--- src/rtl/alu_pkg.sv ---
// Shared ALU constants, condition-code enum and flag layout used by the
// flag register and its condition evaluator.
package alu_pkg;

   localparam int WIDTH_DEF = 32;

   localparam logic [2:0] OP_ADD = 3'b010;
   localparam logic [2:0] OP_SUB = 3'b011;

   typedef enum logic [2:0] {
      EQ = 3'b000,
      NE = 3'b001,
      LT = 3'b010,
      GE = 3'b011,
      CS = 3'b100,
      CC = 3'b101,
      VS = 3'b110,
      AL = 3'b111
   } cond_e;

   // Packed so that the bit order matches the {N,Z,C,V} output vector.
   typedef struct packed {
      logic n;
      logic z;
      logic c;
      logic v;
   } flags_t;

endpackage

--- src/rtl/cond_eval.sv ---
// Combinational condition-code decoder over a {N,Z,C,V} flag vector.
module cond_eval
   import alu_pkg::*;
(
   input  logic [3:0] flags,
   input  logic [2:0] cond,
   output logic       true
);

   flags_t f;
   assign f = flags;

   always_comb begin
      true = 1'b0;
      case (cond_e'(cond))
         EQ:      true = f.z;
         NE:      true = ~f.z;
         LT:      true = f.n ^ f.v;
         GE:      true = ~(f.n ^ f.v);
         CS:      true = f.c;
         CC:      true = ~f.c;
         VS:      true = f.v;
         AL:      true = 1'b1;
         default: true = 1'b0;
      endcase
   end

endmodule

--- src/rtl/flag_register.sv ---
// ALU status-flag register with forwarded condition evaluation and a
// sticky, saturating overflow event counter.
module flag_register
   import alu_pkg::*;
#(
   parameter int WIDTH = WIDTH_DEF,
   parameter int CNT_W = 8
) (
   input  logic             clk,
   input  logic             rst,
   input  logic             valid_in,
   input  logic [2:0]       op_sel,
   input  logic             msb_a,
   input  logic             msb_b,
   input  logic [WIDTH-1:0] result,
   input  logic             carry_in,
   input  logic             stall,
   input  logic             flush,
   input  logic             cond_req,
   input  logic [2:0]       cond,
   input  logic             clr_sticky,
   output logic [3:0]       flags_q,
   output logic             cond_valid,
   output logic             cond_true,
   output logic             ovf_sticky,
   output logic [CNT_W-1:0] ovf_count
);

   localparam logic [CNT_W-1:0] CNT_MAX = {CNT_W{1'b1}};

   flags_t flags_r;
   flags_t flags_nxt;
   logic   upd_acc;
   logic   req_acc;
   logic   is_arith;
   logic   v_new;
   logic   ovf_hit;
   logic   true_nxt;

   assign upd_acc  = valid_in & ~stall & ~flush;
   assign req_acc  = cond_req & ~stall & ~flush;
   assign is_arith = (op_sel == OP_ADD) || (op_sel == OP_SUB);

   // Operands agree in effective sign (B inverted for sub) but result sign differs.
   assign v_new   = is_arith & ~(msb_a ^ op_sel[0] ^ msb_b) & (msb_a ^ result[WIDTH-1]);
   assign ovf_hit = upd_acc & v_new;

   always_comb begin
      flags_nxt = flags_r;
      if (upd_acc) begin
         flags_nxt.n = result[WIDTH-1];
         flags_nxt.z = (result == '0);
         flags_nxt.c = is_arith ? carry_in : flags_r.c;
         flags_nxt.v = v_new;
      end
   end

   // Evaluating on flags_nxt forwards a same-cycle update into the condition.
   cond_eval u_cond_eval (
      .flags (flags_nxt),
      .cond  (cond),
      .true  (true_nxt)
   );

   // NOTE: rst is tested inside the clocked block, making it synchronous.
   always_ff @(posedge clk) begin
      if (rst) begin
         flags_r    <= '0;
         cond_valid <= 1'b0;
         cond_true  <= 1'b0;
         ovf_sticky <= 1'b0;
         ovf_count  <= '0;
      end else begin
         flags_r    <= flags_nxt;
         cond_valid <= req_acc;
         cond_true  <= req_acc & true_nxt;
         if (clr_sticky) begin
            ovf_sticky <= ovf_hit;
            ovf_count  <= ovf_hit ? CNT_W'(1) : '0;
         end else if (ovf_hit) begin
            ovf_sticky <= 1'b1;
            if (ovf_count != CNT_MAX) ovf_count <= ovf_count + CNT_W'(1);
         end
      end
   end

   assign flags_q = flags_r;

endmodule

--- config.mk ---
export PLATFORM = ihp-sg13g2
export DESIGN_NAME = flag_register
export DESIGN_NICKNAME = d
export VERILOG_FILES = /design/src/rtl/alu_pkg.sv /design/src/rtl/cond_eval.sv /design/src/rtl/flag_register.sv
export SDC_FILE = /design/constraint.sdc
export NUM_CORES = 1
export LEC_CHECK = 0
export BUFFER_PORTS_ARGS = -buffer_cell sg13g2_buf_2
export CORE_UTILIZATION = 35
export CTS_BUF_LIST = sg13g2_buf_16
export DETAILED_ROUTE_END_ITERATION = 16
export GPL_ROUTABILITY_DRIVEN = 1
export PLACE_DENSITY = 0.67
export RECOVER_POWER = 25
export REMOVE_ABC_BUFFERS = 1
export SYNTH_ARGS = -nofsm -noshare
export SYNTH_HDL_FRONTEND = slang
export SYNTH_HIERARCHICAL = 1
export SYNTH_SLANG_ARGS = --single-unit
--- constraint.sdc ---
create_clock -name clk -period 1.72 [get_ports clk]
set_clock_uncertainty 0.05 [all_clocks]
set_input_delay 0.344 -clock clk [delete_from_list [all_inputs] [get_ports clk]]
set_output_delay 0.344 -clock clk [all_outputs]
set_load 0.02 [all_outputs]
==> results.json, run 1 <==
{
  "hold_slack_ns": 0.259,
  "setup_tns_ns": 0,
  "clk_pin_slew_ns": 0.02,
  "arrival_ns": 1.41,
  "wl_um": 4250,
  "cts-resized-gates": 0,
  "critPathBufInv": 1,
  "r2r_cells": 5,
  "period_minus_slack_ns": 1.44,
  "synth_ff_type": "dfrbpq_1",
  "ys_seq_elements": 15,
  "status": "completed",
  "clkLatencyLatePin_ns": 0.13,
  "synth.cell_area_um2": 1640,
  "r2r_start": "ovf_count[0]",
  "fmax_mhz": 694,
  "cp.depth": 10,
  "portBuffers": 62,
  "vdd_ir_drop_max_uv": 5690,
  "drt_first_pass_iters": 4,
  "coreArea_um2": 4380,
  "min_period_over_period": 0.838,
  "grt_antenna_before_repair": 0,
  "final_nets": 230,
  "maxSlewViolCount": 0,
  "crit_chain": "buf_2 > xor2_1 > mux2_2 > or2_2 > nand2_1 > a21oi_1 > nor2_1 > a22oi_1 > mux2_1 > and2_1",
  "grt_pass1_wl_um": 6540,
  "ant_nets": 0,
  "endpoint": "cond_true",
  "synthTopCellsByArea": "dfrbpq_1 45%, nor4_1 7.3%, xnor2_1 5.3%, mux2_1 4.4%, nor2_1 4.0%",
  "r2r_slack_ns": 0.67,
  "grt_usage": 0.0581,
  "grt_max_degree": 9,
  "ys_seq_area_frac": 0.448,
  "htreeDepth": 2,
  "place.gp.congestion": 0.453,
  "avgSynthCellArea_um2": 16.4,
  "critPathMaxFanout": 7,
  "post-synth-top-count-cell": "dfrbpq_1",
  "holdBufCountCts": 0,
  "critPathLaunchType": "primary input",
  "hpwl_um": 3720,
  "clk_path_buf_depth": 2,
  "synth_common_cells": "15 x dfrbpq_1, 11 x nor4_1, 9 x nor2_1",
  "slowest_delay_ns": 0.25,
  "postCtsSetupBuffers": 0,
  "start_util": 0.374,
  "leakagePower_nw": 129,
  "place_ws_ns": 0.132,
  "die_area_um2": 10700,
  "io_pins": 63,
  "clkSinkCount": 15,
  "tightestPinTransition_ns": 0.234,
  "ys_types": 26,
  "die-width_um": 103,
  "fin_ws_ns": 0.278,
  "post-route-drc-count": 0,
  "viasPerCell": 5.08,
  "drtIter0Drc": 55,
  "utilization": 0.573,
  "first_global_vias": 973,
  "wire_per_inst_um": 23.5,
  "area_growth_pct": 53.0,
  "criticalPathCategory": "in2reg",
  "yosysTopAreaCell": "dfrbpq_1",
  "slowest_stage": "mux2_2",
  "cap_viol_max_count": 0,
  "final-hold-violation-count": 0,
  "worst_setup_path_end_kind": "flop",
  "hp-class": "reg2reg",
  "netlist_instances": 100,
  "root_buffer": "buf_16",
  "drive_gt1_frac": 0.370,
  "regToRegEndpoint": "ovf_count[6]",
  "synth_top_area_frac": 0.448,
  "dpl_cell_area_um2": 2290,
  "startpoint": "msb_b",
  "powerDensity_nw_per_um2": 438,
  "antenna_cells": 0,
  "grt-ovfl-total": 0,
  "setup_violations": 0,
  "drv_fanout": 0,
  "cts_tree": "done",
  "crit_required_ns": 1.69,
  "maxSlewHeadroom": 0.907,
  "vias": 919,
  "tap_cells": 0,
  "rsz0062_at_grt": "no",
  "stdcell_area_um2": 2510,
  "die_y_um": 103,
  "row_count": 17,
  "yosysWarnings": 4,
  "tritoncts.num_buffers": 5,
  "critPathTopFamily": "simple AND/OR/NAND/NOR gates"
}
stage by stage:
stage | std cells | total power [W]
6_report | 181 | 0.00110
5_1_grt | 181 | 0.00113
4_1_cts | 181 | 0.00111
3_5_place_dp | 175 | 0.000552
3_3_place_gp | 175 | 0.000550
2_1_floorplan | 112 | 0.000507
flip-flops by register name, indices dropped and copies added, names as in the netlist:
signal and count:
cond_true 1, flags_q 4, cond_valid 1, ovf_count 8
ovf_sticky 1
layer usage:
| metal | routed length [um] | GRT usage |
|---|---|---|
| Metal2 | 3000 | 0.189 |
| Metal3 | 1180 | 0.0615 |
| Metal4 | 59 | 0 |
| Metal5 | 0 | 0 |
worst register-to-register path, stage by stage, from the launching register on:
cell      delay (ns)
dfrbpq_1        0.21
and2_1          0.12
nand4_1         0.20
nor4_2          0.18
and2_1          0.14
nor3_2          0.03
worst min path at each step:
stage / startpoint / endpoint / slack, ns / depth (start not counted)
finish: ovf_count[7] / ovf_count[7] / 0.26 / 2
global route: ovf_sticky / ovf_sticky / 0.29 / 2
CTS: ovf_count[7] / ovf_count[7] / 0.26 / 2
detailed placement: ovf_sticky / ovf_sticky / 0.24 / 2
global placement: ovf_count[7] / ovf_count[7] / 0.25 / 2
floorplan: ovf_sticky / ovf_sticky / 0.28 / 2
cells in the final DEF, fill, tap and decap left out, types with 6 or more instances in the layout:
cell,n
xnor2_1,6
tiehi,15
nor4_1,11
inv_1,7
buf_2,55
dfrbpq_1,15
nor2_1,9
buf_1,8
cell type report:
class                   instances  area (um^2)
clock buffers                   5          227
clock inverters                 1         5.44
fillers                       264         1870
inverters                       6         32.7
multi-input cells              76          844
flip-flops and latches         15          735
tie cells                      15          109
repair buffers                 63          557
power by group:
group / switching, W / internal [W]
combinational: 0.0000309 / 0.0000412
sequential: 0.000000616 / 0.000477
clock: 0.000125 / 0.000423
total: 0.000157 / 0.000941
cell families after synthesis:
| group | after synthesis | share of synthesized area |
|---|---|---|
| xor gates and xnor gates | 8 | 0.0708 |
| other | 1 | 0.00442 |
| AOI/OAI and AO/OA | 7 | 0.0420 |
| and+or+nand+nor | 56 | 0.345 |
| muxes | 5 | 0.0564 |
| buffers and inverters | 8 | 0.0332 |
| DFF | 15 | 0.448 |
(Power assumes the default switching activity.)
==> inputs of run 2 (changes only) <==
==> constraint.sdc (replaced) <==
create_clock -name clk -period 1.4 [get_ports clk]
set_clock_uncertainty 0.05 [all_clocks]
set_input_delay 0.28 -clock clk [delete_from_list [all_inputs] [get_ports clk]]
set_output_delay 0.28 -clock clk [all_outputs]
set_load 0.02 [all_outputs]
==> results.json, run 2 (synthesis gave the netlist of run 1 again) <==
{
  "status": "completed",
  "wl_um": 4370,
  "wire_per_inst_um": 23.0,
  "cap_viol_max_count": 0,
  "min_period_over_period": 0.940,
  "min_path_cells": 2,
  "powerDensity_nw_per_um2": 523,
  "die-width_um": 103,
  "worst_setup_path_end_kind": "flop",
  "maxSlewViolCount": 0,
  "fmax_mhz": 760,
  "final-hold-violation-count": 0,
  "tap_cells": 0,
  "viasPerCell": 5.25,
  "criticalPathCategory": "in2reg",
  "grt_usage": 0.0579,
  "hp-class": "in2reg",
  "r2r_start": "ovf_count[0]",
  "regToRegEndpoint": "ovf_count[6]",
  "vias": 997,
  "critPathLaunchType": "primary input",
  "coreArea_um2": 4380,
  "cts_tree": "done",
  "start_util": 0.374,
  "clk_path_buf_depth": 2,
  "post-route-drc-count": 0,
  "first_global_vias": 991,
  "grt-ovfl-total": 0,
  "tritoncts.num_buffers": 5,
  "io_pins": 63,
  "antenna_cells": 0,
  "ant_nets": 0,
  "min_to": "cond_valid",
  "arrival_ns": 1.28,
  "crit_required_ns": 1.37,
  "worstHoldStart": "flush",
  "grt_pass1_wl_um": 6620,
  "period_minus_slack_ns": 1.32,
  "tightestPinTransition_ns": 0.243,
  "drive_gt1_frac": 0.363,
  "largest_register": "ovf_count",
  "leakagePower_nw": 128,
  "drv_fanout": 0,
  "clk_pin_slew_ns": 0.02,
  "drtIter0Drc": 61,
  "maxSlewHeadroom": 0.903,
  "critPathMaxFanout": 3,
  "root_buffer": "buf_16",
  "final_nets": 239,
  "clkSinkCount": 15,
  "row_count": 17,
  "place.gp.congestion": 0.453,
  "drt_first_pass_iters": 4,
  "utilization": 0.590,
  "setup_violations": 0,
  "portBuffers": 62,
  "clkLatencyLatePin_ns": 0.13,
  "grt_max_degree": 9,
  "mostFrequentLayoutCells": "56 x buf_2, 16 x buf_1, 15 x dfrbpq_1, 15 x tiehi, 11 x nor4_1",
  "r2r_cells": 5,
  "largest_reg_flops": 8,
  "vdd_ir_drop_max_uv": 3130,
  "final_common_cell": "buf_2",
  "die_y_um": 103,
  "fillCellCount": 245,
  "htreeDepth": 2,
  "hpwl_um": 3680,
  "grt_antenna_before_repair": 0,
  "area_growth_pct": 57.5,
  "hold_slack_ns": 0.248,
  "holdBufCountCts": 0,
  "r2r_slack_ns": 0.35,
  "die_area_um2": 10700
}
## run 2: cell types whose count changed in the layout (fill, tap and decap cells not counted)
cell,before,now
nor3_2,2,3
nor3_1,4,3
buf_1,8,16
buf_2,55,56
## run 2: cell type report
cell class / count / area, um^2 / area share
clock inverters: 1 / 5.44 / 0.00211
flip-flops and latches: 15 / 735 / 0.284
repair buffers: 72 / 624 / 0.242
inverters: 6 / 32.7 / 0.0126
clock buffers: 5 / 227 / 0.0878
tie cells: 15 / 109 / 0.0421
multi-input cells: 76 / 851 / 0.329
## run 2: layer usage
layer / global-route usage / wire, um / vias up
Metal4: 0 / 138 / 0
Metal3: 0.0669 / 1300 / 20
Metal2: 0.180 / 2930 / 444
Metal5: 0 / 0 / -
Metal1: - / - / 533
## run 2: repair_timing
item                                    CTS  global route
endpoints found under the setup margin    0             1
setup buffers                             0             4
resized for setup                         0             1
## run 2: how the worst max path moves through the flow
| stage | start | to | slack [ns] | cells after the start |
|---|---|---|---|---|
| 3_3_place_gp | op_sel[1] | cond_true | -0.03 | 10 |
| 6_report | stall | cond_true | 0.08 | 10 |
| 3_5_place_dp | result[26] | cond_true | -0.05 | 9 |
| 4_1_cts | op_sel[1] | cond_true | 0.07 | 10 |
| 2_1_floorplan | op_sel[1] | cond_true | -0.12 | 9 |
| 5_1_grt | stall | cond_true | -0.03 | 10 |
## run 2: per-stage QoR
step | power, W | instances | cell area, um^2 | worst slack (ns) | TNS, ns
floorplan | 0.000623 | 112 | 1720 | -0.125 | -0.125
global placement | 0.000678 | 180 | 2330 | -0.0321 | -0.0321
detailed placement | 0.000680 | 180 | 2330 | -0.0499 | -0.0499
CTS | 0.00136 | 186 | 2560 | 0.0674 | 0
global route | 0.00139 | 190 | 2580 | -0.0294 | -0.0294
finish | 0.00135 | 190 | 2580 | 0.0842 | 0
## run 2: worst max-delay path, cell delays in order
cell     delay (ns)
buf_2          0.07
inv_1          0.06
nand3_1        0.16
buf_1          0.12
buf_1          0.07
a21o_1         0.12
mux2_1         0.12
xor2_1         0.10
mux2_1         0.12
and2_1         0.07
## run 2: report_power, final
| part | internal, W | total (W) | switching [W] |
|---|---|---|---|
| sequential | 0.000585 | 0.000586 | 0.000000733 |
| combinational | 0.0000533 | 0.0000932 | 0.0000399 |
| clock | 0.000520 | 0.000673 | 0.000152 |
==> inputs of run 3 (changes only) <==
--- a/config.mk
+++ b/config.mk
@@ -11,7 +11,6 @@
 export DETAILED_ROUTE_END_ITERATION = 16
 export GPL_ROUTABILITY_DRIVEN = 1
 export PLACE_DENSITY = 0.67
-export RECOVER_POWER = 25
 export REMOVE_ABC_BUFFERS = 1
 export SYNTH_ARGS = -nofsm -noshare
 export SYNTH_HDL_FRONTEND = slang
==> results.json, run 3 (synthesis gave the netlist of run 1 again) <==
{
  "final_common_cell": "buf_2",
  "r2r_start": "ovf_count[0]",
  "place.gp.congestion": 0.453,
  "period_minus_slack_ns": 1.32,
  "routedLengthmetal2_um": 2950,
  "power_w": 0.00135,
  "clk_path_buf_depth": 2,
  "final_nets": 239,
  "min_period_over_period": 0.946,
  "tap_cells": 0,
  "mostFrequentLayoutCells": "63 x buf_2, 15 x dfrbpq_1, 15 x tiehi",
  "grt_use_metal2": 0.180,
  "leakagePower_nw": 128,
  "wl_metal3_um": 1310,
  "grt-busiest-layer": "Metal2",
  "fillCellCount": 243,
  "vdd_ir_drop_max_uv": 3130,
  "worst_setup_path_end_kind": "flop",
  "drive_gt1_frac": 0.400,
  "use_metal3": 0.0669,
  "tightestPinTransition_ns": 0.243,
  "clkLatencyLatePin_ns": 0.13,
  "largest_register": "ovf_count",
  "ant_nets": 0,
  "largest_reg_flops": 8,
  "final-hold-violation-count": 0,
  "metal4_length_um": 131,
  "arrival_ns": 1.29,
  "criticalPathCategory": "in2reg",
  "metal4_usage": 0,
  "first_global_vias": 991,
  "critPathMaxFanout": 3,
  "maxSlewHeadroom": 0.903,
  "seqCellArea_um2": 735,
  "portBuffers": 62,
  "viasPerCell": 5.27,
  "htreeDepth": 2,
  "row_count": 17,
  "cap_viol_max_count": 0,
  "vias": 1002,
  "drtIter0Drc": 51,
  "setup_violations": 0,
  "grt-ovfl-total": 0,
  "coreArea_um2": 4380,
  "drv_fanout": 0,
  "hpwl_um": 3680,
  "hp-class": "in2reg",
  "die_y_um": 103,
  "grt_usage": 0.0579,
  "post-route-drc-count": 0,
  "die_area_um2": 10700,
  "cts_tree": "done",
  "wire_per_inst_um": 23.1,
  "drt_first_pass_iters": 4,
  "start_util": 0.374,
  "grt_max_degree": 9,
  "status": "completed",
  "multiInputGateArea_um2": 851,
  "tritoncts.num_buffers": 5,
  "fmax_mhz": 755,
  "startpoint": "stall",
  "stdcell_area_um2": 2600,
  "io_pins": 63,
  "grt_pass1_wl_um": 6620,
  "clk_pin_slew_ns": 0.02,
  "area_growth_pct": 58.3,
  "root_buffer": "buf_16",
  "critPathLaunchType": "primary input",
  "grt_antenna_before_repair": 0,
  "fin_ws_ns": 0.0755,
  "die-width_um": 103,
  "wl_um": 4390,
  "powerDensity_nw_per_um2": 521,
  "maxSlewViolCount": 0,
  "dpl_cell_area_um2": 2330,
  "antenna_cells": 0,
  "clkSinkCount": 15,
  "worstHoldStart": "flush",
  "place_ws_ns": -0.0499,
  "crit_required_ns": 1.37
}
run 3: cell types whose count changed in the layout (fill, tap and decap cells not counted):
cell   previous run  this run
buf_1            16         9
buf_2            56        63
run 3: where the power goes:
part | internal, W | switching, W
logic | 0.0000541 | 0.0000403
clock network | 0.000520 | 0.000152
registers | 0.000585 | 0.000000800
total | 0.00116 | 0.000193
run 3: path summary, 6_finish.rpt:
| check | cells past startpoint | endpoint | slack, ns |
|---|---|---|---|
| worst max register to register | 5 | ovf_count[6] | 0.35 |
| worst min register to register | 2 | ovf_count[7] | 0.25 |
| worst min-delay path | 2 | cond_valid | 0.25 |
| worst max-delay path | 10 | cond_true | 0.08 |
run 3: stage by stage:
step / setup TNS (ns) / hold WS, ns / utilization / std cells
4_1_cts: 0 / 0.241 / 0.584 / 186
6_report: 0 / 0.247 / 0.593 / 190
2_1_floorplan: -0.125 / 0.283 / - / 112
3_3_place_gp: -0.0321 / 0.242 / 0.531 / 180
5_1_grt: -0.0294 / 0.253 / 0.593 / 190
3_5_place_dp: -0.0499 / 0.247 / 0.531 / 180
run 3: repair_timing:
item,CTS,global route
setup endpoints to repair,0,1
setup buffers,0,4
hold buffers,0,0
resized for setup,0,1
run 3: metal layers:
layer | share of wire | vias up
Metal5 | 0 | -
Metal2 | 0.67 | 448
Metal3 | 0.30 | 21
Metal4 | 0.030 | 0
Metal1 | - | 533
run 3: critical path, cell delays in order:
cell and delay [ns]:
buf_2 0.07, inv_1 0.06, nand3_1 0.16, buf_1 0.13, buf_1 0.07, a21o_1 0.12
mux2_1 0.12, xor2_1 0.10, mux2_1 0.12, and2_1 0.07
run 3: final cells by class:
class                      instances  share of cell area
tie                               15              0.0419
clock buffer                       5              0.0874
multi-input combinational         76               0.328
timing repair buffer              72               0.245
inverter                           6              0.0126
clock inverter                     1             0.00210
sequential                        15               0.283
